**config.mk**
```make
export PLATFORM = asap7
export DESIGN_NAME = cdb_arbiter_flat
export DESIGN_NICKNAME = d
export VERILOG_FILES = /design/src/rtl/cdb_arbiter_pkg.sv /design/src/rtl/cdb_arbiter_if.sv /design/src/rtl/cdb_rr_selector.sv /design/src/rtl/cdb_arbiter.sv /design/src/flat_wrapper.sv
export SDC_FILE = /design/constraint.sdc
export NUM_CORES = 1
export LEC_CHECK = 0
export BUFFER_PORTS_ARGS = -buffer_cell BUFx2_ASAP7_75t_R
export CELL_PAD_IN_SITES_DETAIL_PLACEMENT = 0
export CELL_PAD_IN_SITES_GLOBAL_PLACEMENT = 1
export CORE_MARGIN = 1.5
export CORE_UTILIZATION = 36
export CORNER = WC
export CTS_BUF_LIST = BUFx8_ASAP7_75t_R BUFx16f_ASAP7_75t_R
export CTS_CLUSTER_SIZE = 10
export DETAILED_ROUTE_END_ITERATION = 16
export GPL_ROUTABILITY_DRIVEN = 1
export HOLD_SLACK_MARGIN = 10.0
export PLACE_DENSITY_LB_ADDON = 0.1
export SETUP_SLACK_MARGIN = 10.0
export SLEW_MARGIN = 5
export SYNTH_ARGS = -nofsm -noshare
export SYNTH_HDL_FRONTEND = slang
export SYNTH_SLANG_ARGS = --single-unit
```
**constraint.sdc**
```tcl
# times in ps, capacitances in fF
create_clock -name clk_i -period 1100 [get_ports clk_i]
set_input_delay 165 -clock clk_i [delete_from_list [all_inputs] [get_ports clk_i]]
set_output_delay 165 -clock clk_i [all_outputs]
set_load 5 [all_outputs]
```
**src/rtl/cdb_arbiter_pkg.sv**
```systemverilog
// -----------------------------------------------------------------------------
// cdb_arbiter_pkg
// Shared types for the common-data-bus arbiter slice.
//   issue_eu_t     : execution-unit identifiers (index into the request vector)
//   EU_N           : number of execution units in the base configuration
//   cdb_data_t     : one CDB payload (ROB tag, result value, exception info)
//   CDB_RR_PTR_LEN : width of the round-robin pointer
// Ports: none (package).
// -----------------------------------------------------------------------------
package cdb_arbiter_pkg;

  localparam int XLEN        = 64;
  localparam int ROB_DEPTH   = 8;
  localparam int ROB_IDX_LEN = $clog2(ROB_DEPTH);

  typedef enum logic [2:0] {
    EU_LOAD_BUFFER   = 3'd0,
    EU_STORE_BUFFER  = 3'd1,
    EU_BRANCH_UNIT   = 3'd2,
    EU_INT_ALU       = 3'd3,
    EU_OPERANDS_ONLY = 3'd4
  } issue_eu_t;

  localparam int EU_N           = 5;
  localparam int CDB_RR_PTR_LEN = $clog2(EU_N);

  // 3 + 64 + 1 + 5 = 73 bits
  typedef struct packed {
    logic [ROB_IDX_LEN-1:0] rob_idx;
    logic [XLEN-1:0]        res_value;
    logic                   except_raised;
    logic [4:0]             except_code;
  } cdb_data_t;

endpackage

```
**src/rtl/cdb_arbiter_if.sv**
```systemverilog
// -----------------------------------------------------------------------------
// cdb_arbiter_if
// Handshake bundle between the execution units, the arbiter and the CDB
// consumers.
//   valid_i / data_i / ready_o : per-EU result request, payload and grant
//   valid_o / data_o           : registered CDB word
//   rob_ready_i                : consumers accept the CDB word this cycle
// Modports: slave (arbiter side), master (EU / consumer side).
// -----------------------------------------------------------------------------
interface cdb_arbiter_if #(
  parameter int N_EU = cdb_arbiter_pkg::EU_N
) ();
  import cdb_arbiter_pkg::*;

  logic [N_EU-1:0] valid_i;
  cdb_data_t       data_i [N_EU];
  logic [N_EU-1:0] ready_o;
  logic            valid_o;
  cdb_data_t       data_o;
  logic            rob_ready_i;

  modport slave (
    input  valid_i, data_i, rob_ready_i,
    output ready_o, valid_o, data_o
  );

  modport master (
    output valid_i, data_i, rob_ready_i,
    input  ready_o, valid_o, data_o
  );

endinterface

```
**src/rtl/cdb_rr_selector.sv**
```systemverilog
// -----------------------------------------------------------------------------
// cdb_rr_selector
// Combinational rotated priority encoder: picks the first set request bit
// scanning upward from rr_ptr, wrapping N_EU-1 -> 0 (N_EU need not be a power
// of two, so the wrap uses an explicit modulo).
//   req       : request vector
//   rr_ptr    : first index to consider
//   grant     : one-hot winner (all zero when no request)
//   winner    : encoded winner index
//   any_valid : at least one request present
// -----------------------------------------------------------------------------
module cdb_rr_selector import cdb_arbiter_pkg::*; #(
  parameter int N_EU  = EU_N,
  parameter int PTR_W = CDB_RR_PTR_LEN
) (
  input  logic [N_EU-1:0]  req,
  input  logic [PTR_W-1:0] rr_ptr,
  output logic [N_EU-1:0]  grant,
  output logic [PTR_W-1:0] winner,
  output logic             any_valid
);

  logic found_s;
  int   idx_s;

  // Rotated scan: first request at or above rr_ptr, modulo N_EU
  always_comb begin
    grant   = '0;
    winner  = '0;
    found_s = 1'b0;
    idx_s   = 0;
    for (int k = 0; k < N_EU; k++) begin
      idx_s = (int'(rr_ptr) + k) % N_EU;
      if (!found_s && req[idx_s]) begin
        grant[idx_s] = 1'b1;
        winner       = PTR_W'(idx_s);
        found_s      = 1'b1;
      end else begin
        found_s = found_s;
      end
    end
  end

  assign any_valid = |req;

endmodule

```
**src/rtl/cdb_arbiter.sv**
```systemverilog
// -----------------------------------------------------------------------------
// cdb_arbiter
// Round-robin arbiter for the common data bus with one registered output slot.
//   clk_i, rst_i : clock, synchronous active-high reset
//   flush_i      : pipeline flush, discards the pending CDB word
//   bus (slave)  : valid_i/data_i/ready_o toward the EUs,
//                  valid_o/data_o/rob_ready_i toward ROB/RS/register status
// Optional feature macro: LEN5_CDB_LB_PRIO_EN -- load buffer wins over the
// round-robin and does not move the pointer.
// -----------------------------------------------------------------------------
module cdb_arbiter import cdb_arbiter_pkg::*; #(
  parameter int N_EU   = EU_N,
  parameter int DATA_W = $bits(cdb_data_t)
) (
  input  logic         clk_i,
  input  logic         rst_i,
  input  logic         flush_i,
  cdb_arbiter_if.slave bus
);

  localparam int PTR_W = (N_EU > 1) ? $clog2(N_EU) : 1;

  logic              valid_r;
  logic [DATA_W-1:0] data_r;
  logic [PTR_W-1:0]  rr_ptr_r;

  logic [N_EU-1:0]   rr_grant_s;
  logic [PTR_W-1:0]  rr_winner_s;
  logic              rr_any_s;
  logic [N_EU-1:0]   sel_grant_s;
  logic [PTR_W-1:0]  sel_winner_s;
  logic              lb_win_s;
  logic              can_load_s;
  logic              fire_s;
  logic [PTR_W-1:0]  next_ptr_s;

  cdb_rr_selector #(
    .N_EU  (N_EU),
    .PTR_W (PTR_W)
  ) u_sel (
    .req       (bus.valid_i),
    .rr_ptr    (rr_ptr_r),
    .grant     (rr_grant_s),
    .winner    (rr_winner_s),
    .any_valid (rr_any_s)
  );

  // Final winner: round-robin result, optionally overridden by the load buffer
  always_comb begin
    sel_grant_s  = rr_grant_s;
    sel_winner_s = rr_winner_s;
    lb_win_s     = 1'b0;
`ifdef LEN5_CDB_LB_PRIO_EN
    if (bus.valid_i[int'(EU_LOAD_BUFFER)]) begin
      sel_grant_s                      = '0;
      sel_grant_s[int'(EU_LOAD_BUFFER)] = 1'b1;
      sel_winner_s                     = PTR_W'(int'(EU_LOAD_BUFFER));
      lb_win_s                         = 1'b1;
    end else begin
      lb_win_s = 1'b0;
    end
`endif
  end

  // The slot can take a new word when empty or when it drains this cycle
  assign can_load_s = !valid_r || bus.rob_ready_i;
  assign fire_s     = can_load_s && !flush_i && !rst_i && rr_any_s;
  assign next_ptr_s = PTR_W'((int'(sel_winner_s) + 1) % N_EU);

  assign bus.ready_o = fire_s ? sel_grant_s : '0;
  assign bus.valid_o = valid_r;
  assign bus.data_o  = data_r;

  // Output slot and round-robin pointer; flush beats a same-cycle drain
  always_ff @(posedge clk_i) begin
    if (rst_i) begin
      valid_r  <= 1'b0;
      data_r   <= '0;
      rr_ptr_r <= '0;
    end else if (flush_i) begin
      valid_r <= 1'b0;
    end else if (fire_s) begin
      valid_r <= 1'b1;
      data_r  <= DATA_W'(bus.data_i[sel_winner_s]);
      if (!lb_win_s) begin
        rr_ptr_r <= next_ptr_s;
      end
    end else if (bus.rob_ready_i) begin
      valid_r <= 1'b0;
    end
  end

endmodule

```
**src/flat_wrapper.sv**
```systemverilog
// flat-port wrapper written by rule: the top's interface ports become plain ports
module cdb_arbiter_flat import cdb_arbiter_pkg::*;
#(
  parameter int N_EU   = EU_N,
  parameter int DATA_W = $bits(cdb_data_t)
)
  (clk_i, rst_i, flush_i, bus_valid_i, bus_data_i, bus_rob_ready_i, bus_ready_o, bus_valid_o, bus_data_o);
  cdb_arbiter_if #(.N_EU(N_EU)) bus_i ();
  input  logic clk_i;
  input  logic rst_i;
  input  logic flush_i;
  input wire logic [$bits(bus_i.valid_i)-1:0] bus_valid_i;
  input wire logic [$bits(bus_i.data_i)-1:0] bus_data_i;
  input wire logic [$bits(bus_i.rob_ready_i)-1:0] bus_rob_ready_i;
  output wire logic [$bits(bus_i.ready_o)-1:0] bus_ready_o;
  output wire logic [$bits(bus_i.valid_o)-1:0] bus_valid_o;
  output wire logic [$bits(bus_i.data_o)-1:0] bus_data_o;
  assign bus_i.valid_i = bus_valid_i;
  assign bus_i.data_i = {>>{bus_data_i}};
  assign bus_i.rob_ready_i = bus_rob_ready_i;
  assign bus_ready_o = bus_i.ready_o;
  assign bus_valid_o = bus_i.valid_o;
  assign bus_data_o = bus_i.data_o;
  cdb_arbiter #(.N_EU(N_EU), .DATA_W(DATA_W)) u_core (.clk_i(clk_i), .rst_i(rst_i), .flush_i(flush_i), .bus(bus_i));
endmodule
```
======== Yosys cells after proc, flatten, opt, wreduce, memory -nomap -nowiden ========
Cells that the tools add are included.
W data, S select, Z words.
storage, ports and cells
  bits in registers ....................... 77
  logic and storage cells ................. 100
  output and inout bits ................... 79
  input port bits ......................... 374
operators by class
  reduce and logical (&&, ||, !) cells .... 24
  bitwise logic cells ..................... 6
  add/subtract/negate cells ............... 5
  divide/modulo/power cells ............... 6
  mux-type cells .......................... 45
  order comparisons ....................... 11
operators with widths
  operator                 number
  $bmux W73 S3             1
  $ge A32 B1 Y1 const B    5
  $lt A32 B5 Y1 const B    5
  $mod A32 B4 Y32 const B  5
  $mux W73                 2
  $mod A4 B4 Y32 const B   1
  $mux W5                  6
  $mux W1                  21
  $or A5 B5 Y5             4
  $bmux W1 S3              5
  $demux W1 S3             5
  $mux W3                  5
  $logic_and A1 B1 Y1      12
  $add A3 B1 Y4 const B    2
  $add A3 B2 Y4 const B    2
  $logic_not A1 Y1         7
  $reduce_or A5 Y1         1
  $add A3 B3 Y4 const B    1
  $ge A4 B4 Y1 const B     1
  $not A3 Y4               1
  $reduce_and A2 Y1        1
  $reduce_bool A2 Y1       1
  $reduce_or A2 Y1         1
  $logic_or A1 B1 Y1       1
  $not A1 Y1               1

======== Logic depth before layout (Yosys ltp) ========
Gate-level depths: netlist (run 1).
  depth in word-level cells ............... 21
  depth in mapped cells ................... 15

======== Hierarchy ========
Synthesis (run 1) repeated with hierarchy kept, for this count alone.
unflattened totals
  cell total of the unflattened synthesis .. 1,138
  area total of the unflattened synthesis .. 115.197 sq um
modules (own cells, without submodules)
  module           seq. area each (sq um)  area an instance (sq um)  times used  cells each
  cdb_arbiter      22.453                  101.666                   1           1,003
  cdb_rr_selector  0.000                   13.530                    1           135

======== Least setup slack after synthesis (run 1) ========
OpenSTA, ideal clock, no wires.
  kind .................................... in2out
  from .................................... input bus_valid_i[1]
  to ...................................... output bus_ready_o[2]
  setup slack ............................. 188.5 ps
  cell stages on the path ................. 11
  arrival time ............................ 746.5 ps
  cells stage by stage .................... BUFx2 -> OR3x1 -> AO32x1 -> AO32x1 -> OR4x1 -> AOI211x1 -> AO21x1 -> BUFx2 -> OR2x2 -> BUFx2 -> AND3x1
on the way
  word-level cells in the longest chain between the ends .. 17
ends and longest elaborated chain
  element                                      RTL line               text
  from (decl)                                  flat_wrapper.sv:12     input wire logic [$bits(bus_i.valid_i)-1:0] bus_valid_i;
  $bmux W1 S3                                  cdb_rr_selector.sv:34  if (!found_s && req[idx_s]) begin
  $mux W1 (not written as such) (2 in series)  cdb_rr_selector.sv:34
  $mux W1                                      cdb_rr_selector.sv:34
  $logic_not A1 Y1                             cdb_rr_selector.sv:34
  $logic_and A1 B1 Y1                          cdb_rr_selector.sv:34
  $mux W1                                      cdb_rr_selector.sv:34
  $logic_not A1 Y1                             cdb_rr_selector.sv:34
  $logic_and A1 B1 Y1                          cdb_rr_selector.sv:34
  $mux W1                                      cdb_rr_selector.sv:34
  $logic_not A1 Y1                             cdb_rr_selector.sv:34
  $logic_and A1 B1 Y1                          cdb_rr_selector.sv:34
  $mux W1                                      cdb_rr_selector.sv:34
  $logic_not A1 Y1                             cdb_rr_selector.sv:34
  $logic_and A1 B1 Y1                          cdb_rr_selector.sv:34
  $mux W5                                      cdb_rr_selector.sv:34
  $mux W5 *                                    cdb_arbiter.sv:70      assign bus.ready_o = fire_s ? sel_grant_s : '0;
  to (decl)                                    flat_wrapper.sv:15     output wire logic [$bits(bus_i.ready_o)-1:0] bus_ready_o;
Mark *: on every way between the ends. The rest lies on a longest branch, timed or not. The select of a mux whose other input is x is not followed.

======== Worst setup path in the final report (run 1) ========
  from .................................... register u_core.rr_ptr_r[1]
  to ...................................... output bus_ready_o[3]
on the way
  word-level cells in the longest chain between the ends .. 18
ends and longest elaborated chain
  element                                                   RTL line               text
  from (decl)                                               cdb_arbiter.sv:25      logic [PTR_W-1:0] rr_ptr_r;
  from (signal assigned)                                    cdb_arbiter.sv:86      rr_ptr_r <= next_ptr_s;
  branches (longest 16 deep; another with $mod A32 B4 Y32)  --
  $mux W5 *                                                 cdb_rr_selector.sv:34
  $mux W5 *                                                 cdb_arbiter.sv:70
Every way passes the cells marked *. The select of a mux whose other input is x is not followed.

==> summary.md, run 1 <==
| Metric | Value |
|---|---|
| Status | `finished, final reports clean` |
| Total GRT Usage | `~12%` |
| Vias in the first global route | `a little under 10000` |
| CTS root buf | `BUFx8` |
| Worst Setup End Kind | `output port` |
| Worst Setup Start Kind | `register` |
| Initial Util | `36.4%` |
| Core footprint | `282 um2` |
| Yosys cell types | `slightly above 40` |
| Syn. warnings | `1` |
| CTS tree | `done` |
| Max IR drop VDD | `1.18 mV` |
| Vias/cell | `7.89` |
| Finished Core Util | `47.7%` |
| Layout Skew | `3.90 ps` |
| Worst hold start | `u_core.bus.data_o[37]` |
| Hold depth | `2` |
| Setup slack, reg-to-reg | `163 ps` |
| Post-DR wirelength/cell | `3.05 um` |
| Mapped Area | `around 100 um2` |
| Flops & latches, synth | `slightly below 80` |
| Clock Path Buffers | `2` |
| Fillers | `1648` |
| Max Slew Vio Count | `0` |
| Antenna viol nets, final | `0` |
| Critical path arrival | `a little under 900 ps` |
| M3 wire len | `~1600 um` |
| Most area-hungry cell type in the Yosys netlist | `DFFHQNx1` |
| Final worst slack | `between 50 and 60 ps` |
| Mean Syn Cell Area | `0.115 um2` |
| Largest net degree at the start of global routing | `between 100 and 150` |
| Gate power share | `63.1%` |
| Setup repair bufs after CTS | `0` |
| Sequential Power Share | `22.9%` |
| Max Cap Viol | `0` |
| Psw | `approximately 0.00018 W` |
| DRT iter0 DRCs | `300` |
| WL final | `4240 um` |
| Pre-Repair DR Iteration Count | `4` |
| Synth top cells by count | `AND2x2 (131), OR4x1 (107), BUFx2 (83)` |
| Sequential share of the synthesized area | `a little over a fifth` |
| CTS resizes | `0` |
| Worst reg2reg startpoint | `u_core.rr_ptr_r[1]` |
| CP max FO | `24` |
| Setup TNS | `0 ps` |
| Pint | `0.000264 W` |
| Max Freq | `955 MHz` |
| RSZ-0062 raised after global routing | `no` |
| Post-layout nets | `1637` |
| Design area | `134 um2` |
| Clock share of power | `between 10 and 15%` |
| M4 routed WL | `652 um` |
| TritonCTS Buffers | `9` |
| Yosys top cell area share | `21.9%` |
| Worst flop-to-flop path endpoint | `u_core.bus.data_o[28]` |
| Share of layout cells above drive strength 1 | `between 50% and 60%` |
| Top-count cell post-synth | `AND2x2` |
| Diodes inserted | `0` |
| Htree depth | `3` |
| Final Hold Fails | `0` |
| Top post-synthesis cells by area | `DFFHQNx1 (22%), AND2x2 (11%), OR4x1 (11%)` |
| Leak pwr | `1620 nW` |
| # IOs | `453` |
| Input/output buffers | `452` |
| Critical Path RT | `roughly 940 ps` |
| Place WS | `about 140 ps` |
| Area Growth Syn to Fin | `31.1%` |
| CP Class | `register to output port` |
| Congestion Overflow GR | `0` |
| Via count | `11000` |
| Row count | `62` |
| TritonCTS Sinks | `77` |
| Total power per unit cell area | `~3300 nW/um2` |
| Post-layout min period | `~1000 ps` |
| Final period utilization | `around 95%` |
| FFs w/ async S/R, synth | `0%` |
| Wl on M2 | `1430 um` |
| Hold-fix buffer count after cts | `0` |
| Die Span Y | `19.9 um` |
| Reg clk slew, reported paths | `25 ps` |
| Gate Count Post-Synth | `889` |
| Post-Syn Nets | `approximately 1300` |
| Drc violations | `0` |
| Area after DPL | `roughly 130 um2` |
| Die X | `19.9 um` |
| Worst-margin pin slew | `~300 ps` |
| Synth Flop Type | `DFFHQNx1` |
| GP Congestion | `between 0.5 and 0.6` |
| Min-delay worst type | `register to register` |
| Hold Path Sink | `u_core.bus.data_o[37]` |
| Die Area | `~400 um2` |
| # setup viols final | `0` |
| Reg2reg path depth | `11` |
| Max-slew headroom | `5.51%` |
| First-pass GRT wire length | `approximately 5900 um` |
| Worst-Skew Late Latency | `78 ps` |
| Net Sw Frac | `around two fifths` |
| Post-DP HPWL | `between 3000 and 4000 um` |
-- metal layers --
metal	global-route usage [%]	vias to the layer above
M2	24.7	5560
M3	20.7	968
M6	0	0
M1	-	4155
M7	0	-
M4	7.71	304
M5	8.14	2
-- cells by family (layout without fill, tap and decap cells) --
logic type	Yosys count	after routing	share of synthesized area (%)
adder cells (fa/ha/maj)	2	2	0.256
AO/OA/AOI/OAI	245	245	31.2
flip-flops	77	77	21.9
XOR/XNOR	4	4	0.626
AND/OR/NAND/NOR	372	372	33.7
buffers and inverters	189	568	12.3
-- power by group through the flow --
stage | Sequential (W) | Clock [W] | Combinational (W)
after global routing | 0.000102 | 0.0000644 | 0.000291
after floorplan | 0.000103 | 0 | 0.000232
after detailed placement | 0.000103 | 0 | 0.000278
after global placement | 0.000103 | 0 | 0.000278
final | 0.000101 | 0.0000617 | 0.000278
after CTS | 0.000101 | 0.0000623 | 0.000279
-- worst max-delay path: stages, from the launching register on --
cell and delay, ps:
DFFHQNx1 141, INVx2 96, OR3x1 61, AO32x1 59
AO32x1 68, OR4x1 91, AOI211x1 41, AO21x2 39
OR2x2 84, AND3x2 73, BUFx2 45
-- state kept, by name (all words and copies together) (netlist names) --
signal	cells
u_core.bus.data_o	73
u_core.bus.valid_o	1
u_core.rr_ptr_r	3
-- worst max path at each step --
stage                        from        endpoint  cells after the start
5_1_grt        u_core.rr_ptr_r[1]  bus_ready_o[3]                     10
6_report       u_core.rr_ptr_r[1]  bus_ready_o[3]                     10
2_1_floorplan      bus_valid_i[1]  bus_ready_o[2]                     11
3_3_place_gp   u_core.rr_ptr_r[1]  bus_ready_o[3]                     10
4_1_cts        u_core.rr_ptr_r[1]  bus_ready_o[3]                     10
3_5_place_dp   u_core.rr_ptr_r[1]  bus_ready_o[3]                     10
-- through the flow --
step / std cells / hold slack, ps / total power (W)
3_3_place_gp: 1376 / 106 / 0.000381
2_1_floorplan: 889 / 114 / 0.000335
3_5_place_dp: 1376 / 105 / 0.000382
6_report: 1392 / 107 / 0.000441
5_1_grt: 1392 / 108 / 0.000457
4_1_cts: 1392 / 107 / 0.000442
-- layout make-up --
type                            count  area (um2)  share of cell area, %
Timing Repair Buffer              471        34.6                   25.7
Inverter                           81        3.59                   2.67
Tap cell                          124        3.62                   2.69
Sequential cell                    77        22.5                   16.7
Clock inverter                      4       0.292                  0.217
Multi-Input combinational cell    623        67.5                   50.2
Clock buffer                       12        2.39                   1.78
-- cells in the final DEF, fill, tap and decap left out, types with 7 or more instances in the layout --
master,synthesis,final
OA211x2,8,8
AO32x1,25,25
INVx1,79,80
AND3x1,66,66
AO21x1,56,55
OR4x1,107,107
NAND2x1,8,8
AO222x2,51,51
OR3x1,34,34
BUFx8,0,10
BUFx3,12,7
BUFx2,83,460
OA21x2,29,29
AND2x2,131,131
AO221x1,54,54
NOR2x1,10,10
DFFHQNx1,77,77
Power figures use the tool's default switching activity.
==> run 2: changes to the inputs <==
CORE_UTILIZATION = 31   (was 36)
SKIP_CTS_REPAIR_TIMING = 1   (was unset)
clock period = 930 ps   (was 1100 ps; I/O delays follow)
==> run 2 against run 1 <==
The flow now finishes with violations (slew limit). Worst hold slack worse by 6.7 ps. Critical path type unchanged. Cell count up 1.0%. Count of clock-buffer cells in the layout fell by 1.
==> summary.md, run 2 (synthesis gave the netlist of run 1 again) <==
| Metric | Value |
|---|---|
| Status | `complete, but fails checks` |
| Failing checks | `slew limit` |
| GP Congestion | `0.581` |
| Setup slack, reg-to-reg | `51 ps` |
| Setup TNS | `0 ps` |
| First-pass GRT wire length | `6340 um` |
| Most frequent cells in the layout | `BUFx2 (462), AND2x2 (131), OR4x1 (107)` |
| Via count | `approximately 11000` |
| Vias/cell | `7.88` |
| # setup viols final | `0` |
| Worst hold start | `flush_i` |
| Share of layout cells above drive strength 1 | `58.0%` |
| Final worst slack | `44.3 ps` |
| Vias in the first global route | `10000` |
| Worst reg2reg startpoint | `u_core.rr_ptr_r[1]` |
| Core footprint | `around 320 um2` |
| CP max FO | `13` |
| Commonest non-fill, non-tap cell in the layout | `BUFx2` |
| Congestion Overflow GR | `0` |
| Htree depth | `3` |
| Diodes inserted | `0` |
| Place WS | `51.0 ps` |
| Worst-Skew Late Latency | `78 ps` |
| CTS tree | `done` |
| Critical Path RT | `791 ps` |
| Worst Setup Start Kind | `register` |
| Post-layout nets | `1645` |
| Final period utilization | `95.2%` |
| RSZ-0062 raised after global routing | `no` |
| TritonCTS Buffers | `9` |
| Reg clk slew, reported paths | `24 ps` |
| Post-DR wirelength/cell | `about 3.2 um` |
| Post-layout min period | `886 ps` |
| Area Growth Syn to Fin | `31.8%` |
| Fillers | `1873` |
| Reg2reg path depth | `11` |
| Max IR drop VDD | `1.09 mV` |
| Max Cap Viol | `0` |
| WL final | `4450 um` |
| Initial Util | `31.7%` |
| Row count | `66` |
| Drc violations | `0` |
| Die Area | `449 um2` |
| Min-delay worst type | `input pin to register` |
| Worst Setup End Kind | `output port` |
| DRT iter0 DRCs | `279` |
| Leak pwr | `1640 nW` |
| Max Slew Vio Count | `48` |
| Largest register FFs | `73` |
| Max Freq | `1130 MHz` |
| Total GRT Usage | `11.4%` |
| Finished Core Util | `41.8%` |
| Worst-margin pin slew | `326 ps` |
| CTS root buf | `BUFx8` |
| Critical path arrival | `746 ps` |
| Layout Skew | `roughly 4.2 ps` |
| Die Span Y | `21.2 um` |
| Max-slew headroom | `-1.88%` |
| # IOs | `453` |
| Clock Path Buffers | `2` |
| Final Hold Fails | `0` |
| Die X | `21.2 um` |
| Total power per unit cell area | `3800 nW/um2` |
| Hold Path Sink | `u_core.bus.valid_o` |
| Antenna viol nets, final | `0` |
| TritonCTS Sinks | `77` |
| Post-DP HPWL | `3340 um` |
| Hold depth | `3` |
| Worst flop-to-flop path endpoint | `u_core.bus.data_o[20]` |
| Pre-Repair DR Iteration Count | `4` |
| CP Class | `register to output port` |
| Largest net degree at the start of global routing | `103` |
| Input/output buffers | `approximately 450` |
## run 2: area by class of cell
class                   count  area, um2  area share (%)
clock buffers              11       1.92            1.42
repair buffers            479       35.6            26.4
well taps                 132       3.85            2.85
multi-input cells         623       67.5            49.9
inverters                  81       3.63            2.69
flip-flops and latches     77       22.5            16.6
clock inverters             3      0.160           0.119
## run 2: routing by layer
metal / global-route usage, % / share of wire (%) / routed length [um]
M7: 0 / 0 / 0
M6: 0 / 0 / 0
M5: 8.77 / 13 / 558
M4: 7.49 / 14 / 636
M3: 18.1 / 38 / 1690
M2: 23.1 / 35 / 1560
## run 2: through the flow
stage / hold slack [ps] / power [W] / area, um2 / std cells
finish: 100 / 0.000514 / 135 / 1406
global route: 96.0 / 0.000534 / 135 / 1406
CTS: 96.3 / 0.000516 / 135 / 1406
detailed placement: 106 / 0.000456 / 133 / 1392
global placement: 106 / 0.000456 / 133 / 1392
floorplan: 114 / 0.000396 / 103 / 889
## run 2: where the power goes
part	switching [W]	internal, W	total [W]
sequential	0.00000596	0.000113	0.000120
clock	0.0000291	0.0000319	0.0000610
combinational	0.000172	0.000161	0.000334
## run 2: how the worst max path moves through the flow
stage | startpoint | to | cells after the start
CTS | u_core.rr_ptr_r[2] | bus_ready_o[3] | 9
floorplan | bus_valid_i[1] | bus_ready_o[2] | 11
global route | u_core.rr_ptr_r[0] | bus_ready_o[2] | 9
detailed placement | u_core.rr_ptr_r[2] | u_core.bus.data_o[31] | 11
global placement | u_core.rr_ptr_r[2] | u_core.bus.data_o[68] | 11
finish | u_core.rr_ptr_r[0] | bus_ready_o[2] | 9
## run 2: worst max-delay path, stage by stage (launching register included)
cell and delay, ps:
DFFHQNx2 129, NAND2x1 62, NOR2x1 55, AO221x1 63, OAI21x1 61, AO21x1 43, AND3x1 57, AND3x2 93
AND3x1 54, BUFx2 47
==> run 3: changes to the inputs <==
CORE_ASPECT_RATIO = 1.5   (was unset)
==> run 3 against run 2 <==
The flow now finishes without violations. Global-route usage rose by 0.052 points. Setup slack better by 4.0 ps. Count of clock-buffer cells in the layout did not move. Routed wire length rose by 1.1%. Critical path depth stayed put. Cell count increased by 2.6%.
==> summary.md, run 3 (synthesis gave the netlist of run 1 again) <==
| Metric | Value |
|---|---|
| Status | `finished, final reports clean` |
| Max IR drop VDD | `1.22 mV` |
| Most frequent cells in the layout | `BUFx2 (468), AND2x2 (131), OR4x1 (107)` |
| Final period utilization | `a little over nine tenths` |
| Largest net degree at the start of global routing | `103` |
| Worst flop-to-flop path endpoint | `u_core.bus.data_o[60]` |
| Core footprint | `328 um2` |
| Min-delay worst type | `input pin to register` |
| Leak pwr | `1640 nW` |
| Setup slack, reg-to-reg | `79 ps` |
| CP max FO | `13` |
| Worst Setup End Kind | `output port` |
| Row count | `between 80 and 90` |
| GP Congestion | `0.590` |
| Antenna viol nets, final | `0` |
| CP Class | `register to output port` |
| CTS tree | `done` |
| Critical Path RT | `791 ps` |
| Worst hold start | `flush_i` |
| # setup viols final | `0` |
| Post-DP HPWL | `3430 um` |
| Die Span Y | `25.3 um` |
| Setup TNS | `0 ps` |
| Clock Path Buffers | `2` |
| CP bufs+invs | `2` |
| TritonCTS Sinks | `77` |
| DRT iter0 DRCs | `303` |
| # IOs | `453` |
| Total GRT Usage | `11.5%` |
| Hold Path Sink | `u_core.bus.valid_o` |
| WL final | `4500 um` |
| Crit-path leading delay family | `simple AND/OR/NAND/NOR gates` |
| Pre-Repair DR Iteration Count | `4` |
| Reg clk slew, reported paths | `25 ps` |
| Hold depth | `3` |
| Die Area | `451 um2` |
| Die X | `17.9 um` |
| Most common cell on crit path | `AO32x1` |
| Final Hold Fails | `0` |
| First-pass GRT wire length | `between 6000 and 7000 um` |
| Critical path arrival | `742 ps` |
| Max Freq | `1130 MHz` |
| Share of layout cells above drive strength 1 | `58.1%` |
| Drc violations | `0` |
| Via count | `11100` |
| Reg2reg path depth | `11` |
| Post-layout min period | `882 ps` |
| Worst-margin pin slew | `260 ps` |
| Crit-path cells | `BUFx3 -> OR3x1 -> AO32x1 -> AO32x1 -> OR4x1 -> OA22x2 -> NAND3x2 -> AND3x2 -> BUFx2` |
| Congestion Overflow GR | `0` |
| CP max stage cell | `DFFHQNx2` |
| Htree depth | `3` |
| Vias in the first global route | `a little over 10000` |
| WHS | `96.8 ps` |
| Total power per unit cell area | `approximately 3800 nW/um2` |
| Layout Skew | `approximately 4 ps` |
| Diodes inserted | `0` |
| Area Growth Syn to Fin | `33.2%` |
| Post-DR wirelength/cell | `3.12 um` |
| Max Slew Vio Count | `0` |
| TritonCTS Buffers | `9` |
| Commonest non-fill, non-tap cell in the layout | `BUFx2` |
| Crit path largest cell delay | `124 ps` |
| Initial Util | `a little under a third` |
| RSZ-0062 raised after global routing | `no` |
| CTS root buf | `BUFx8` |
| Worst Setup Start Kind | `register` |
| Worst reg2reg startpoint | `u_core.rr_ptr_r[0]` |
| Vias/cell | `approximately 7.7` |
| Largest register FFs | `73` |
| Max Cap Viol | `0` |
| Worst-Skew Late Latency | `a little over 80 ps` |
| Input/output buffers | `452` |
| Max-slew headroom | `18.8%` |
| Post-layout nets | `1648` |
[run 3: cell types whose count changed in the layout (fill, tap and decap cells not counted)]
cell      change
BUFx16f       +2
BUFx2         +6
BUFx5         +4
BUFx6f        -7
BUFx8         -2
DFFHQNx1      +1
DFFHQNx2      -1
INVx1         +1
INVx6         +1
NAND3x1       -1
NAND3x2       +1
[run 3: where the power goes]
part / internal, W / switching, W / total (W)
registers: 0.000113 / 0.00000581 / 0.000119
clock network: 0.0000385 / 0.0000326 / 0.0000712
logic: 0.000159 / 0.000172 / 0.000333
total: 0.000311 / 0.000211 / 0.000523
[run 3: area by class of cell]
class	instances	area, um2
Fill cell	1841	191
Clock inverter	5	0.335
Sequential cell	77	22.5
Timing Repair Buffer	482	35.5
Clock buffer	11	2.22
Multi-Input combinational cell	623	67.6
Tap cell	164	4.78
Inverter	81	3.62
[run 3: through the flow]
step | cell area (um2) | std cells | total power (W) | utilization (%) | setup slack [ps]
after floorplan | 103 | 889 | 0.000396 | - | 69.5
after CTS | 136 | 1440 | 0.000525 | 41.6 | -29.1
after global placement | 134 | 1424 | 0.000455 | 40.8 | 26.0
final | 137 | 1443 | 0.000523 | 41.7 | 48.3
after detailed placement | 134 | 1424 | 0.000455 | 40.8 | 12.2
after global routing | 137 | 1443 | 0.000544 | 41.7 | 29.5
[run 3: tightest hold or removal path, cell delays in order]
cell,delay [ps]
BUFx2,20
NOR2x1,15
OA21x2,25
[run 3: metal layers]
metal / global-route usage, % / up-vias / routed length, um
M7: 0 / - / 0
M6: 0 / 0 / 0
M5: 7.45 / 2 / 447
M4: 7.11 / 267 / 670
M3: 20.1 / 937 / 1850
M2: 22.6 / 5675 / 1530
M1: - / 4176 / -
[run 3: worst max path at each step]
stage / from / end / slack, ps / cells after the start
2_1_floorplan: bus_valid_i[1] / bus_ready_o[2] / 69 / 11
3_3_place_gp: bus_valid_i[0] / u_core.bus.data_o[31] / 26 / 12
3_5_place_dp: bus_valid_i[0] / u_core.bus.data_o[68] / 12 / 12
4_1_cts: u_core.rr_ptr_r[1] / bus_ready_o[3] / -29 / 9
5_1_grt: u_core.rr_ptr_r[0] / bus_ready_o[3] / 30 / 9
6_report: u_core.rr_ptr_r[0] / bus_ready_o[3] / 48 / 9
